[src/rtl/demux_stream4.sv]
// Registered 1-to-4 stream demux; burst-locked select, one-entry register and 8-bit beat counter per channel.
// Latency: 1 cycle input->output. Backpressure: in_ready follows only the active channel's register (full and not draining).
module demux_stream4 #(
    parameter int WIDTH = 8
) (
    input  logic               clk,
    input  logic               rst_n,
    input  logic               in_valid,
    output logic               in_ready,
    input  logic [WIDTH-1:0]   in_data,
    input  logic               in_last,
    input  logic               s1,
    input  logic               s2,
    output logic [3:0]         out_valid,
    input  logic [3:0]         out_ready,
    output logic [4*WIDTH-1:0] out_data,
    output logic [3:0]         out_last,
    output logic [31:0]        beat_cnt
);

    typedef enum logic {IDLE, BURST} state_t;

    state_t           state_q;
    logic [1:0]       locked_sel_q;
    logic [3:0]       valid_q;
    logic [3:0]       last_q;
    logic [WIDTH-1:0] data_q [4];
    logic [7:0]       cnt_q  [4];

    logic [1:0] ch_d;
    logic       accept_d;
    logic [3:0] load_d;

    // Select is sampled live only between bursts; mid-burst the locked channel wins.
    assign ch_d     = (state_q == BURST) ? locked_sel_q : {s1, s2};
    assign in_ready = rst_n & (~valid_q[ch_d] | out_ready[ch_d]);
    assign accept_d = in_valid & in_ready;
    assign load_d   = accept_d ? (4'b0001 << ch_d) : 4'b0000;

    always_ff @(posedge clk) begin
        if (!rst_n) begin
            state_q      <= IDLE;
            locked_sel_q <= 2'd0;
            valid_q      <= 4'd0;
            last_q       <= 4'd0;
            for (int n = 0; n < 4; n++) begin
                data_q[n] <= '0;
                cnt_q[n]  <= 8'd0;
            end
        end else begin
            if (accept_d) begin
                case (state_q)
                    IDLE: begin
                        if (!in_last) begin
                            state_q      <= BURST;
                            locked_sel_q <= {s1, s2};
                        end
                    end
                    BURST: begin
                        if (in_last) begin
                            state_q <= IDLE;
                        end
                    end
                    default: state_q <= IDLE;
                endcase
            end
            // A load takes priority over a drain, so drain+load keeps valid high.
            for (int n = 0; n < 4; n++) begin
                if (load_d[n]) begin
                    valid_q[n] <= 1'b1;
                    data_q[n]  <= in_data;
                    last_q[n]  <= in_last;
                    cnt_q[n]   <= cnt_q[n] + 8'd1;
                end else if (valid_q[n] && out_ready[n]) begin
                    valid_q[n] <= 1'b0;
                end
            end
        end
    end

    assign out_valid = valid_q;
    assign out_last  = last_q;

    for (genvar g = 0; g < 4; g++) begin : g_out
        assign out_data[g*WIDTH +: WIDTH] = data_q[g];
        assign beat_cnt[g*8 +: 8]         = cnt_q[g];
    end

endmodule
[config.mk]
export PLATFORM = asap7
export DESIGN_NAME = demux_stream4
export DESIGN_NICKNAME = d
export VERILOG_FILES = /design/src/rtl/demux_stream4.sv
export SDC_FILE = /design/constraint.sdc
export NUM_CORES = 1
export LEC_CHECK = 0
export CORE_MARGIN = 3
export CORE_UTILIZATION = 40
export CORNER = TC
export CTS_CLUSTER_DIAMETER = 8
export DETAILED_ROUTE_END_ITERATION = 8
export DONT_BUFFER_PORTS = 1
export GPL_ROUTABILITY_DRIVEN = 0
export SYNTH_ARGS = -nofsm -noshare
export SYNTH_HDL_FRONTEND = slang
export SYNTH_SLANG_ARGS = --single-unit
[constraint.sdc]
# times in ps, capacitances in fF
create_clock -name clk -period 360 [get_ports clk]
set_input_delay 36 -clock clk [delete_from_list [all_inputs] [get_ports clk]]
set_output_delay 36 -clock clk [all_outputs]
set_load 2 [all_outputs]
Word level (Yosys, flattened, before mapping)
Memories as Yosys holds them, arrays and structs flattened.
Cells that the tools add are included.
{ "word_totals": {"mem_bits_rw": 64, "reg_bits": 11, "word_cells": 77, "input_bits": 18, "memories": 2} }
{ "classes": {"addsub": 4, "n_bitwise": 14, "n_shift": 1, "magnitude_cmp": 1, "muxes": 36, "n_reduce_logical": 9} }
{ "mem_list": {"columns": ["memory", "depth", "word_bits", "read_ports", "rd_clocked_by_memory_dff", "wr", "line", "rtl"], "rows": [
  ["cnt_q", 4, 8, 4, 0, 4, "28", "logic [7:0] cnt_q [4];"],
  ["data_q", 4, 8, 4, 0, 4, "27", "logic [WIDTH-1:0] data_q [4];"]
]} }
{ "ops": {"columns": ["op", "count"], "rows": [
  ["8-bit 2-to-1 mux", 8],
  ["8-bit by 1-bit adder with 8-bit output (second input constant)", 4],
  ["1-bit 2-to-1 mux", 24],
  ["1-bit bitwise OR", 9],
  ["2-bit nonzero test", 4],
  ["1-bit binary-select mux with 2-bit select", 2],
  ["1-bit logical AND", 4],
  ["4-bit 2-to-1 mux", 1],
  ["1-bit by 2-bit left shift with 4-bit output (first input constant)", 1],
  ["2-bit by 3-bit < comparator with 1-bit output (second input constant)", 1],
  ["1-bit NOT", 3],
  ["3-bit AND reduction", 1],
  ["1-bit bitwise AND", 2],
  ["2-bit 2-to-1 mux", 1]
]} }

Depth between registers and ports, before layout
Gate-level depths: netlist (run 1).
{ "logic_depth": {"ltp_word": 12, "depth_mapped": 10} }

Worst setup path after synthesis (run 1)
Ideal clock, no wire load.
{ "synth_path": {"kind": "register -> register", "from": "register state_q", "to": "memory cnt_q[0][7]", "setup_ps": 5.7, "period_less_slack_ps": 294.2, "path_buffers": 2, "path_stages_with_launch": 10, "setup_slack_ps": 65.8, "arrival_time_ps": 288.5, "cell_sequence": "DFFHQNx1 BUFx6f INVx5 OR2x6 OA21x2 BUFx6f OR4x1 OR4x1 OA211x2 AO21x2"} }
{ "synth_rtl": {"columns": ["element", "line", "rtl"], "rows": [
  ["from (decl)", "23", "state_t state_q;"],
  ["from (signal assigned)", "42", "state_q <= IDLE;"],
  ["from (signal assigned)", "55", "state_q <= BURST;"],
  ["from (signal assigned)", "61", "state_q <= IDLE;"],
  ["to (decl)", "28", null]
]} }

Worst setup path after layout (run 1)
{ "layout_path": {"from": "register state_q", "to": "register locked_sel_q[1]"} }
{ "layout_between": {"elab_chain_len": 8, "word_cells_on_any_way": 11} }
{ "layout_rtl": {"columns": ["element", "line", "rtl"], "rows": [
  ["2-bit 2-to-1 mux", "35", "assign ch_d = (state_q == BURST) ? locked_sel_q : {s1, s2};"],
  ["1-bit binary-select mux with 2-bit select", "36", "assign in_ready = rst_n & (~valid_q[ch_d] | out_ready[ch_d]);"],
  ["1-bit 2-to-1 mux (not written as such)", "36", null],
  ["1-bit NOT", "36", null],
  ["1-bit bitwise OR", "36", null],
  ["1-bit bitwise AND", "36", null],
  ["1-bit bitwise AND", "37", "assign accept_d = in_valid & in_ready;"],
  ["3-bit AND reduction (no line) *", null, null],
  ["to (signal assigned)", "56", "locked_sel_q <= {s1, s2};"],
  ["to (decl)", "24", "logic [1:0] locked_sel_q;"]
]} }
Mark *: on every way between the ends. The rest lies on a longest branch, timed or not. The select of a mux whose other input is x is not followed.
A chain may end at the register's enable or synchronous reset.

==> run_results.csv, run 1 <==
group,metric,value,unit
setup_path,rrSetupSlack,26,ps
clocking,clkSinkCount,75,
setup_path,critPathTopFamily,"simple AND/OR/NAND/NOR gates",
clocking,cts_buffer_depth,2,
sta,fin_crit_sh,92.82,%
synth,syn_area,50.67,sq um
routing,finalWirelength,1391,um
synth,netlist_instances,422,
power_and_ir_drop,p_leak,53.71,nW
power_and_ir_drop,p_total,0.5582,mW
floorplanning,die_x,17.25,um
synth,synth_common_cells,"79 x INVx1, 75 x DFFHQNx1, 59 x AND3x1, 54 x AO21x1, 20 x AND2x2",
placed_design,preCtsSetupSlack,29.01,ps
clocking,clk_pin_slew,24,ps
routing,final_antenna_net_count,0,
clocking,cts_root_buffer,"BUFx4",
setup_path,start_kind,"flip-flop",
setup_path,path_buf_inv,1,
clocking,htree_levels,3,
global_route,grt-ovfl-total,0,
sta,final-setup-viol-count,0,
routing,wl_m2,505,um
cells_and_area,diodes,0,
synth,synth.area.top_cells,"DFFHQNx1 43%, AND3x1 10%, AO21x1 9.3%",
synth,yosysTopAreaCell,"DFFHQNx1",
placed_design,dp_hpwl,975.6,um
global_route,grt_pass1_vias,3365,
floorplanning,chipHeight,17.25,um
synth,yosys_warnings,1,
synth,syn_avg_cell_area,0.1201,sq um
setup_path,worstPathCellList,"INVx5, OR2x6, OA21x2, AO21x1, AND3x1, AND3x1, OA211x2",
routing,drt_iter0_markers,124,
sta,period_needed,334.2,ps
floorplanning,num_rows,40,
synth,synth.most_common_cell,"INVx1",
cells_and_area,stdcell_count,531,
cells_and_area,fin_area,56.54,sq um
synth,synth_top_area_share,43.17,%
routing,wl_per_cell,2.620,um
global_route,grt_start_max_net_pins,55,
power_and_ir_drop,ir_drop,0.005262,V
power_and_ir_drop,powerDensity,9873,mW/mm^2
sta,slew_violations,0,
job,maxCapViolations,0,
setup_path,cp_slowest_cell,"DFFHQNx1",
setup_path,crit_top_cell,"AND3x1",
sta,hold_viol_final,0,
clocking,cts_buffers,9,
synth,synth-seq-cells,75,
setup_path,max_stage_delay,78,ps
floorplanning,design.portCount,91,
sta,max_slew.worst_pin.slew,204.2,ps
setup_path,arrival,387,ps
clocking,cts_tree,"built",
placed_design,io_buffers,0,
cells_and_area,drive_gt1_share,24.39,%
setup_path,worstSetupEndpointType,"flip-flop",
synth,synth.distinct_cells,27,
sta,rsz0062_at_grt,"no",
placed_design,dp_cells,482,
global_route,grt_usage,5.459,%
floorplanning,initial_utilization,41.97,%
routing,remaining_drc_errors,0,
cells_and_area,finish.utilization,46.84,%
routing,route.m3.wl,610,um
setup_path,cp.required,413,ps
synth,seq_area_frac_synth,43.17,%
clocking,cts_resized,0,
clocking,clock_latency,64,ps
run_status,status,"complete, no violations",
placed_design,dpl_cell_area,51.35,sq um
sta,whs,4.474,ps
floorplanning,die_area,297.7,sq um
cells_and_area,nets,466,
sta,setup_ws,25.83,ps
synth,ys_async_sr_fraction,0,%
sta,max_freq,2993,MHz
cells_and_area,syn_to_final_growth,11.60,%
sta,slew_headroom,36.18,%
routing,dr.pass1.iters,4,
synth,synthFlopType,"DFFHQNx1",
synth,syn_nets,440,
setup_path,critPathKind,"flip-flop to flip-flop",
global_route,grt_pass1_wl,1994,um
setup_path,crit_fanout,11,
cells_and_area,fill_cells,598,
worst_hold_path,hold_class,"input pin to flip-flop",
routing,wl_m4,201,um
sta,finalClockSkew,4.200,ps
routing,viasPerCell,7.412,
floorplanning,core_area,120.7,sq um
sta,tns,0,ps
routing,num_vias,3936,
[path summary, 6_finish.rpt]
check,startpoint,end,depth (start not counted)
worst min register to register,cnt_q[0][7],cnt_q[0][7],1
worst max-delay path,state_q,locked_sel_q[1],7
worst min-delay path,rst_n,data_q[0][21],3
worst max register to register,state_q,locked_sel_q[1],7
[sequential cells by signal, summed over array words and instances, names as in the netlist]
name,count
cnt_q,32
data_q,32
out_last,4
out_valid,4
locked_sel_q,2
state_q,1
[power breakdown]
part,switching (mW),internal [mW]
Clock,0.0881,0.151
Sequential,0.00464,0.258
Combinational,0.0354,0.0212
Total,0.128,0.430
[cell usage in the layout, fill, tap and decap left out]
master,netlist,layout
AO21x1,54,54
OR5x1,7,7
BUFx2,19,35
NAND2x1,13,13
BUFx10,0,2
AND3x1,59,59
DFFHQNx1,75,75
OR3x1,10,10
XNOR2x2,8,8
AO32x1,4,4
AO21x2,1,1
AND4x1,7,7
AND2x2,20,20
INVx1,79,79
OA211x2,7,7
OAI21x1,4,4
INVx5,1,1
BUFx24,0,3
NAND3x1,1,1
OR2x2,12,12
OR2x4,1,1
BUFx3,2,4
OR2x6,1,1
AND5x1,7,7
AOI21x1,1,1
OA21x2,6,6
OR4x1,9,9
BUFx4,0,9
NOR2x1,11,11
[kinds of logic (layout without fill, tap and decap cells)]
kind of cell	count (synthesis)	in the layout	share of synthesized area, %
AO/OA/AOI/OAI	77	77	14.42
XOR/XNOR	8	8	2.532
flip-flops	75	75	43.17
buffers and inverters	104	133	10.96
AND/OR/NAND/NOR	158	158	28.92
[per-layer routing]
metal	vias up	global-route usage [%]	part of all wire, %
M7	-	0	0
M3	322	9.639	44
M4	79	3.642	14
M2	2084	11.34	36
M5	0	2.309	5.3
M1	1451	-	-
M6	0	0	0
[final cells by class]
cell class              count  area, sq um  area share, %
well taps                  80        2.333          4.126
multi-input cells         243        23.24          41.10
flip-flops and latches     75        21.87          38.68
repair buffers             39        2.901          5.132
clock buffers              14        2.639          4.667
inverters                  80        3.558          6.292
[repair_timing]
action	CTS	global route
hold buffers	32	3
endpoints found under the hold margin	60	6
setup buffers	0	0
[worst min-delay path, cell delays in order]
cell	delay (ps)
AND3x1	13
AO21x1	17
BUFx2	18
No activity file was read; power rests on OpenSTA's default activity.
==> inputs of run 2 (changes only) <==
Settings changed: CORE_UTILIZATION 40 to 45, PLACE_DENSITY_LB_ADDON set to 0.12.
==> run 2 against run 1 <==
Register-to-register slack gained 4 ps. Flip-flop and latch count stayed put. Setup slack better by 3.3 ps. Cell area rose by 0.49%. Critical endpoint is now in_ready. Largest power group unchanged.
==> run_results.csv, run 2 (synthesis gave the netlist of run 1 again) <==
group,metric,value,unit
routing,drt_iter0_markers,111,
run_status,status,"complete, no violations",
routing,viasPerCell,7.091,
cells_and_area,fill_cells,611,
power_and_ir_drop,p_leak,54.21,nW
power_and_ir_drop,clockPowerShare,39.7,%
setup_path,cp.required,324,ps
clocking,cts_buffer_depth,2,
sta,max_freq,3022,MHz
floorplanning,die_x,16.61,um
placed_design,io_buffers,0,
placed_design,dp_hpwl,963.4,um
cells_and_area,diodes,0,
floorplanning,die_area,275.9,sq um
cells_and_area,stdcell_count,538,
routing,finalWirelength,1346,um
cells_and_area,reg_top3,"cnt_q (32), data_q (32)",
setup_path,start_kind,"flip-flop",
setup_path,critPathKind,"flip-flop to output pin",
worst_hold_path,worstHoldStart,"in_data[7]",
cells_and_area,final_cell_mix,"79 x INVx1, 75 x DFFHQNx1, 59 x AND3x1",
power_and_ir_drop,switching_power,0.1328,mW
power_and_ir_drop,ir_drop,0.004137,V
global_route,grt_pass1_wl,1953,um
job,maxCapViolations,0,
setup_path,crit_fanout,7,
power_and_ir_drop,p_seq_share,49.3,%
clocking,htree_levels,3,
global_route,grt-ovfl-total,0,
power_and_ir_drop,powerDensity,9342,mW/mm^2
global_route,grt_start_max_net_pins,68,
routing,final_antenna_net_count,0,
setup_path,r2r_start,"state_q",
setup_path,worstSetupEndpointType,"output pin",
sta,slew_headroom,23.97,%
cells_and_area,syn_to_final_growth,12.14,%
cells_and_area,nets,475,
routing,num_vias,3815,
setup_path,r2r_cells,9,
clocking,cts_root_buffer,"BUFx2",
clocking,cts_resized,0,
setup_path,arrival,295,ps
setup_path,critical_path.startpoint,"state_q",
floorplanning,core_area,108.6,sq um
worst_hold_path,whs_path_depth,3,
placed_design,preCtsSetupSlack,36.49,ps
sta,setup_ws,29.10,ps
power_and_ir_drop,switching_share,25.03,%
sta,hold_viol_final,0,
sta,final-setup-viol-count,0,
sta,tns,0,ps
sta,period_needed,330.9,ps
sta,rsz0062_at_grt,"no",
global_route,grt_pass1_vias,3397,
cells_and_area,drive_gt1_share,26.19,%
power_and_ir_drop,combPwrFrac,11.0,%
placed_design,dp_cells,480,
clocking,clk_pin_slew,41,ps
sta,max_slew.worst_pin.slew,243.3,ps
floorplanning,initial_utilization,46.66,%
routing,dr.pass1.iters,4,
cells_and_area,finish.utilization,52.32,%
routing,wl_per_cell,2.502,um
clocking,cts_tree,"built",
sta,slew_violations,0,
clocking,clkSinkCount,75,
worst_hold_path,hold_class,"input pin to flip-flop",
power_and_ir_drop,p_int,0.3979,mW
placed_design,dpl_cell_area,51.41,sq um
routing,remaining_drc_errors,0,
clocking,cts_buffers,9,
sta,fin_crit_sh,91.92,%
clocking,clock_latency,68,ps
cells_and_area,final_common_cell,"INVx1",
global_route,grt_usage,5.628,%
cells_and_area,fin_area,56.82,sq um
floorplanning,num_rows,38,
floorplanning,chipHeight,16.61,um
sta,finalClockSkew,7.446,ps
floorplanning,design.portCount,91,
run 2: cell types whose count changed in the layout (fill, tap and decap cells not counted):
cell    before  now
BUFx10       2    0
BUFx2       35   52
BUFx3        4    6
BUFx4        9    0
BUFx4f       0    1
INVx3        0    1
INVx6        0    1
run 2: final timing paths:
| kind | end | slack, ps |
|---|---|---|
| setup reg to reg | data_q[0][23] | 30 |
| hold / removal | data_q[0][31] | 7 |
| setup / recovery | in_ready | 29 |
| hold reg to reg | cnt_q[0][7] | 64 |
run 2: metrics by stage:
stage,hold WS [ps],power (mW)
global route,1.234,0.5435
global placement,44.69,0.3187
detailed placement,44.93,0.3189
finish,7.133,0.5308
floorplan,44.20,0.3194
CTS,0.09495,0.5339
run 2: metal layers:
layer	GRT usage [%]	up-vias	wire (um)
M7	0	-	0
M6	0	0	4
M3	10.23	277	571
M2	11.90	1988	512
M5	1.885	2	66
M4	3.601	77	191
M1	-	1471	-
run 2: layout make-up:
class,count,area [sq um],area share [%]
clock inverters,2,0.1895,0.3336
flip-flops and latches,75,21.87,38.49
clock buffers,14,2.158,3.798
inverters,80,3.558,6.261
multi-input cells,243,23.24,40.90
repair buffers,48,3.587,6.313
well taps,76,2.216,3.900
run 2: critical path, stage by stage, from the launching register on:
cell and delay (ps):
DFFHQNx1 82, INVx5 17, OR2x6 25, OA21x2 32
AO21x1 33, AND3x1 37
run 2: power by group through the flow:
stage	Sequential, mW	Combinational [mW]	Clock, mW
global route	0.262	0.0617	0.219
finish	0.262	0.0582	0.211
CTS	0.262	0.0583	0.214
detailed placement	0.273	0.0455	0
global placement	0.273	0.0454	0
floorplan	0.272	0.0469	0
run 2: what timing repair did:
item	4_1_cts	5_1_grt
setup buffers	0	0
hold buffers	40	2
endpoints found under the hold margin	74	3
==> inputs of run 3 (changes only) <==
Settings changed: CORE_UTILIZATION 45 to 40.
==> run 3 against run 2 <==
Hold slack got worse by 1.6 ps. Routed wire length increased by 2.5%. Non-clock buffer count decreased by 12. Clock skew decreased by 3.2 ps. First-iteration DRC count decreased by 30%. Fmax increased by 1.0%. Flip-flop and latch count unchanged. Setup slack improved by 3.3 ps. Register-to-register slack improved by 2 ps. Critical path type is now flip-flop to flip-flop. Count of clock-buffer cells in the layout decreased by 3. Clock power decreased by 31%.
==> run_results.csv, run 3 (synthesis gave the netlist of run 1 again) <==
group,metric,value,unit
clocking,clk_pin_slew,23,ps
clocking,cts_resized,0,
routing,dr.pass1.iters,4,
clocking,cts_root_buffer,"BUFx4",
cells_and_area,fin_area,55.08,sq um
setup_path,path_buf_inv,1,
setup_path,crit_top_cell,"AND3x1",
setup_path,max_stage_delay,75,ps
floorplanning,core_area,120.7,sq um
placed_design,dp_hpwl,980.8,um
global_route,grt_pass1_wl,1997,um
floorplanning,die_x,17.25,um
floorplanning,initial_utilization,41.97,%
global_route,grt_usage,5.453,%
setup_path,critPathKind,"flip-flop to flip-flop",
cells_and_area,final_common_cell,"INVx1",
power_and_ir_drop,p_total,0.4642,mW
global_route,grt_pass1_vias,3290,
sta,max_freq,3053,MHz
run_status,status,"complete, no violations",
sta,max_slew.worst_pin.slew,196.3,ps
clocking,clock_latency,64,ps
placed_design,preCtsSetupSlack,32.08,ps
setup_path,critPathTopFamily,"simple AND/OR/NAND/NOR gates",
power_and_ir_drop,ir_drop,0.004752,V
power_and_ir_drop,p_leak,51.08,nW
setup_path,crit_fanout,11,
setup_path,cp.required,411,ps
setup_path,cp_slowest_cell,"DFFHQNx1",
worst_hold_path,hold_class,"input pin to flip-flop",
global_route,grt_start_max_net_pins,55,
sta,rsz0062_at_grt,"no",
sta,period_needed,327.6,ps
job,maxCapViolations,0,
placed_design,io_buffers,0,
clocking,clkSinkCount,75,
sta,setup_ws,32.44,ps
sta,hold_viol_final,0,
sta,fin_crit_sh,90.99,%
routing,remaining_drc_errors,0,
routing,num_vias,3765,
setup_path,worstPathCellList,"INVx5, OR2x6, OA21x2, AO21x1, AND3x1, AND3x1, OA211x2",
routing,finalWirelength,1380,um
clocking,cts_tree,"built",
power_and_ir_drop,powerDensity,8428,mW/mm^2
cells_and_area,final_cell_mix,"79 x INVx1, 75 x DFFHQNx1, 59 x AND3x1",
sta,slew_violations,0,
clocking,cts_buffer_depth,2,
cells_and_area,seqCellArea,21.87,sq um
sta,slew_headroom,38.66,%
cells_and_area,nets,463,
sta,tns,0,ps
setup_path,start_kind,"flip-flop",
cells_and_area,diodes,0,
sta,final-setup-viol-count,0,
floorplanning,chipHeight,17.25,um
clocking,htree_levels,3,
setup_path,worstSetupEndpointType,"flip-flop",
cells_and_area,fill_cells,651,
floorplanning,die_area,297.7,sq um
cells_and_area,reg_top3,"cnt_q (32), data_q (32)",
cells_and_area,multi_input_comb_area,23.24,sq um
routing,drt_iter0_markers,78,
routing,viasPerCell,7.117,
setup_path,arrival,378,ps
placed_design,dpl_cell_area,51.18,sq um
cells_and_area,finish.utilization,45.63,%
cells_and_area,drive_gt1_share,24.05,%
routing,wl_per_cell,2.609,um
clocking,cts_buffers,9,
cells_and_area,syn_to_final_growth,8.718,%
floorplanning,design.portCount,91,
global_route,grt-ovfl-total,0,
sta,finalClockSkew,4.290,ps
floorplanning,num_rows,40,
routing,final_antenna_net_count,0,
run 3: cell count changes in the layout (fill, tap and decap cells not counted):
cell / previous run / this run
BUFx2: 52 / 35
BUFx4: 0 / 9
BUFx3: 6 / 2
BUFx24: 3 / 0
INVx3: 1 / 3
INVx5: 1 / 2
INVx6: 1 / 0
run 3: worst paths after layout:
path | start | end | slack, ps | depth (start not counted)
min reg2reg | cnt_q[0][7] | cnt_q[0][7] | 64 | 1
max | state_q | locked_sel_q[0] | 32 | 7
max reg2reg | state_q | locked_sel_q[0] | 32 | 7
min | out_ready[1] | out_valid[1] | 6 | 3
run 3: layer usage:
metal / global-route usage [%] / wire length (um) / part of all wire [%] / up-vias
M4: 3.629 / 192 / 14 / 70
M3: 9.411 / 580 / 42 / 267
M5: 2.428 / 76 / 5.5 / 0
M7: 0 / 0 / 0 / -
M6: 0 / 0 / 0 / 0
M2: 11.48 / 530 / 38 / 1982
M1: - / - / - / 1446
run 3: cell type report:
type                       count  area share [%]
multi-input combinational    243           42.19
sequential                    75           39.70
inverter                      80           6.458
timing repair buffer          36           4.817
tap                           80           4.235
clock buffer                  11           2.012
clock inverter                 4          0.5823
run 3: repair_timing:
| item | 4_1_cts | 5_1_grt |
|---|---|---|
| hold endpoints to repair | 61 | 4 |
| endpoints found under the setup margin | 0 | 0 |
| hold buffers | 32 | 2 |
| setup buffers | 0 | 0 |
run 3: worst reg2reg max path, delay by kind of cell (launching register included):
family | cells | stage delay, ps
buffers and inverters | 1 | 16
flip-flops | 1 | 75
AO/OA/AOI/OAI | 3 | 102
AND/OR/NAND/NOR | 3 | 123
run 3: metrics by stage:
step / hold slack [ps] / cells
floorplan: 44.20 / 422
global placement: 44.81 / 480
detailed placement: 44.90 / 480
CTS: 0.5274 / 527
global route: 1.159 / 529
finish: 5.564 / 529
run 3: report_power, final:
group,internal (mW),leakage [nW],switching [mW]
registers,0.258,16.5,0.00456
clock network,0.0578,1.64,0.0878
logic,0.0208,32.9,0.0350
total,0.337,51.1,0.127
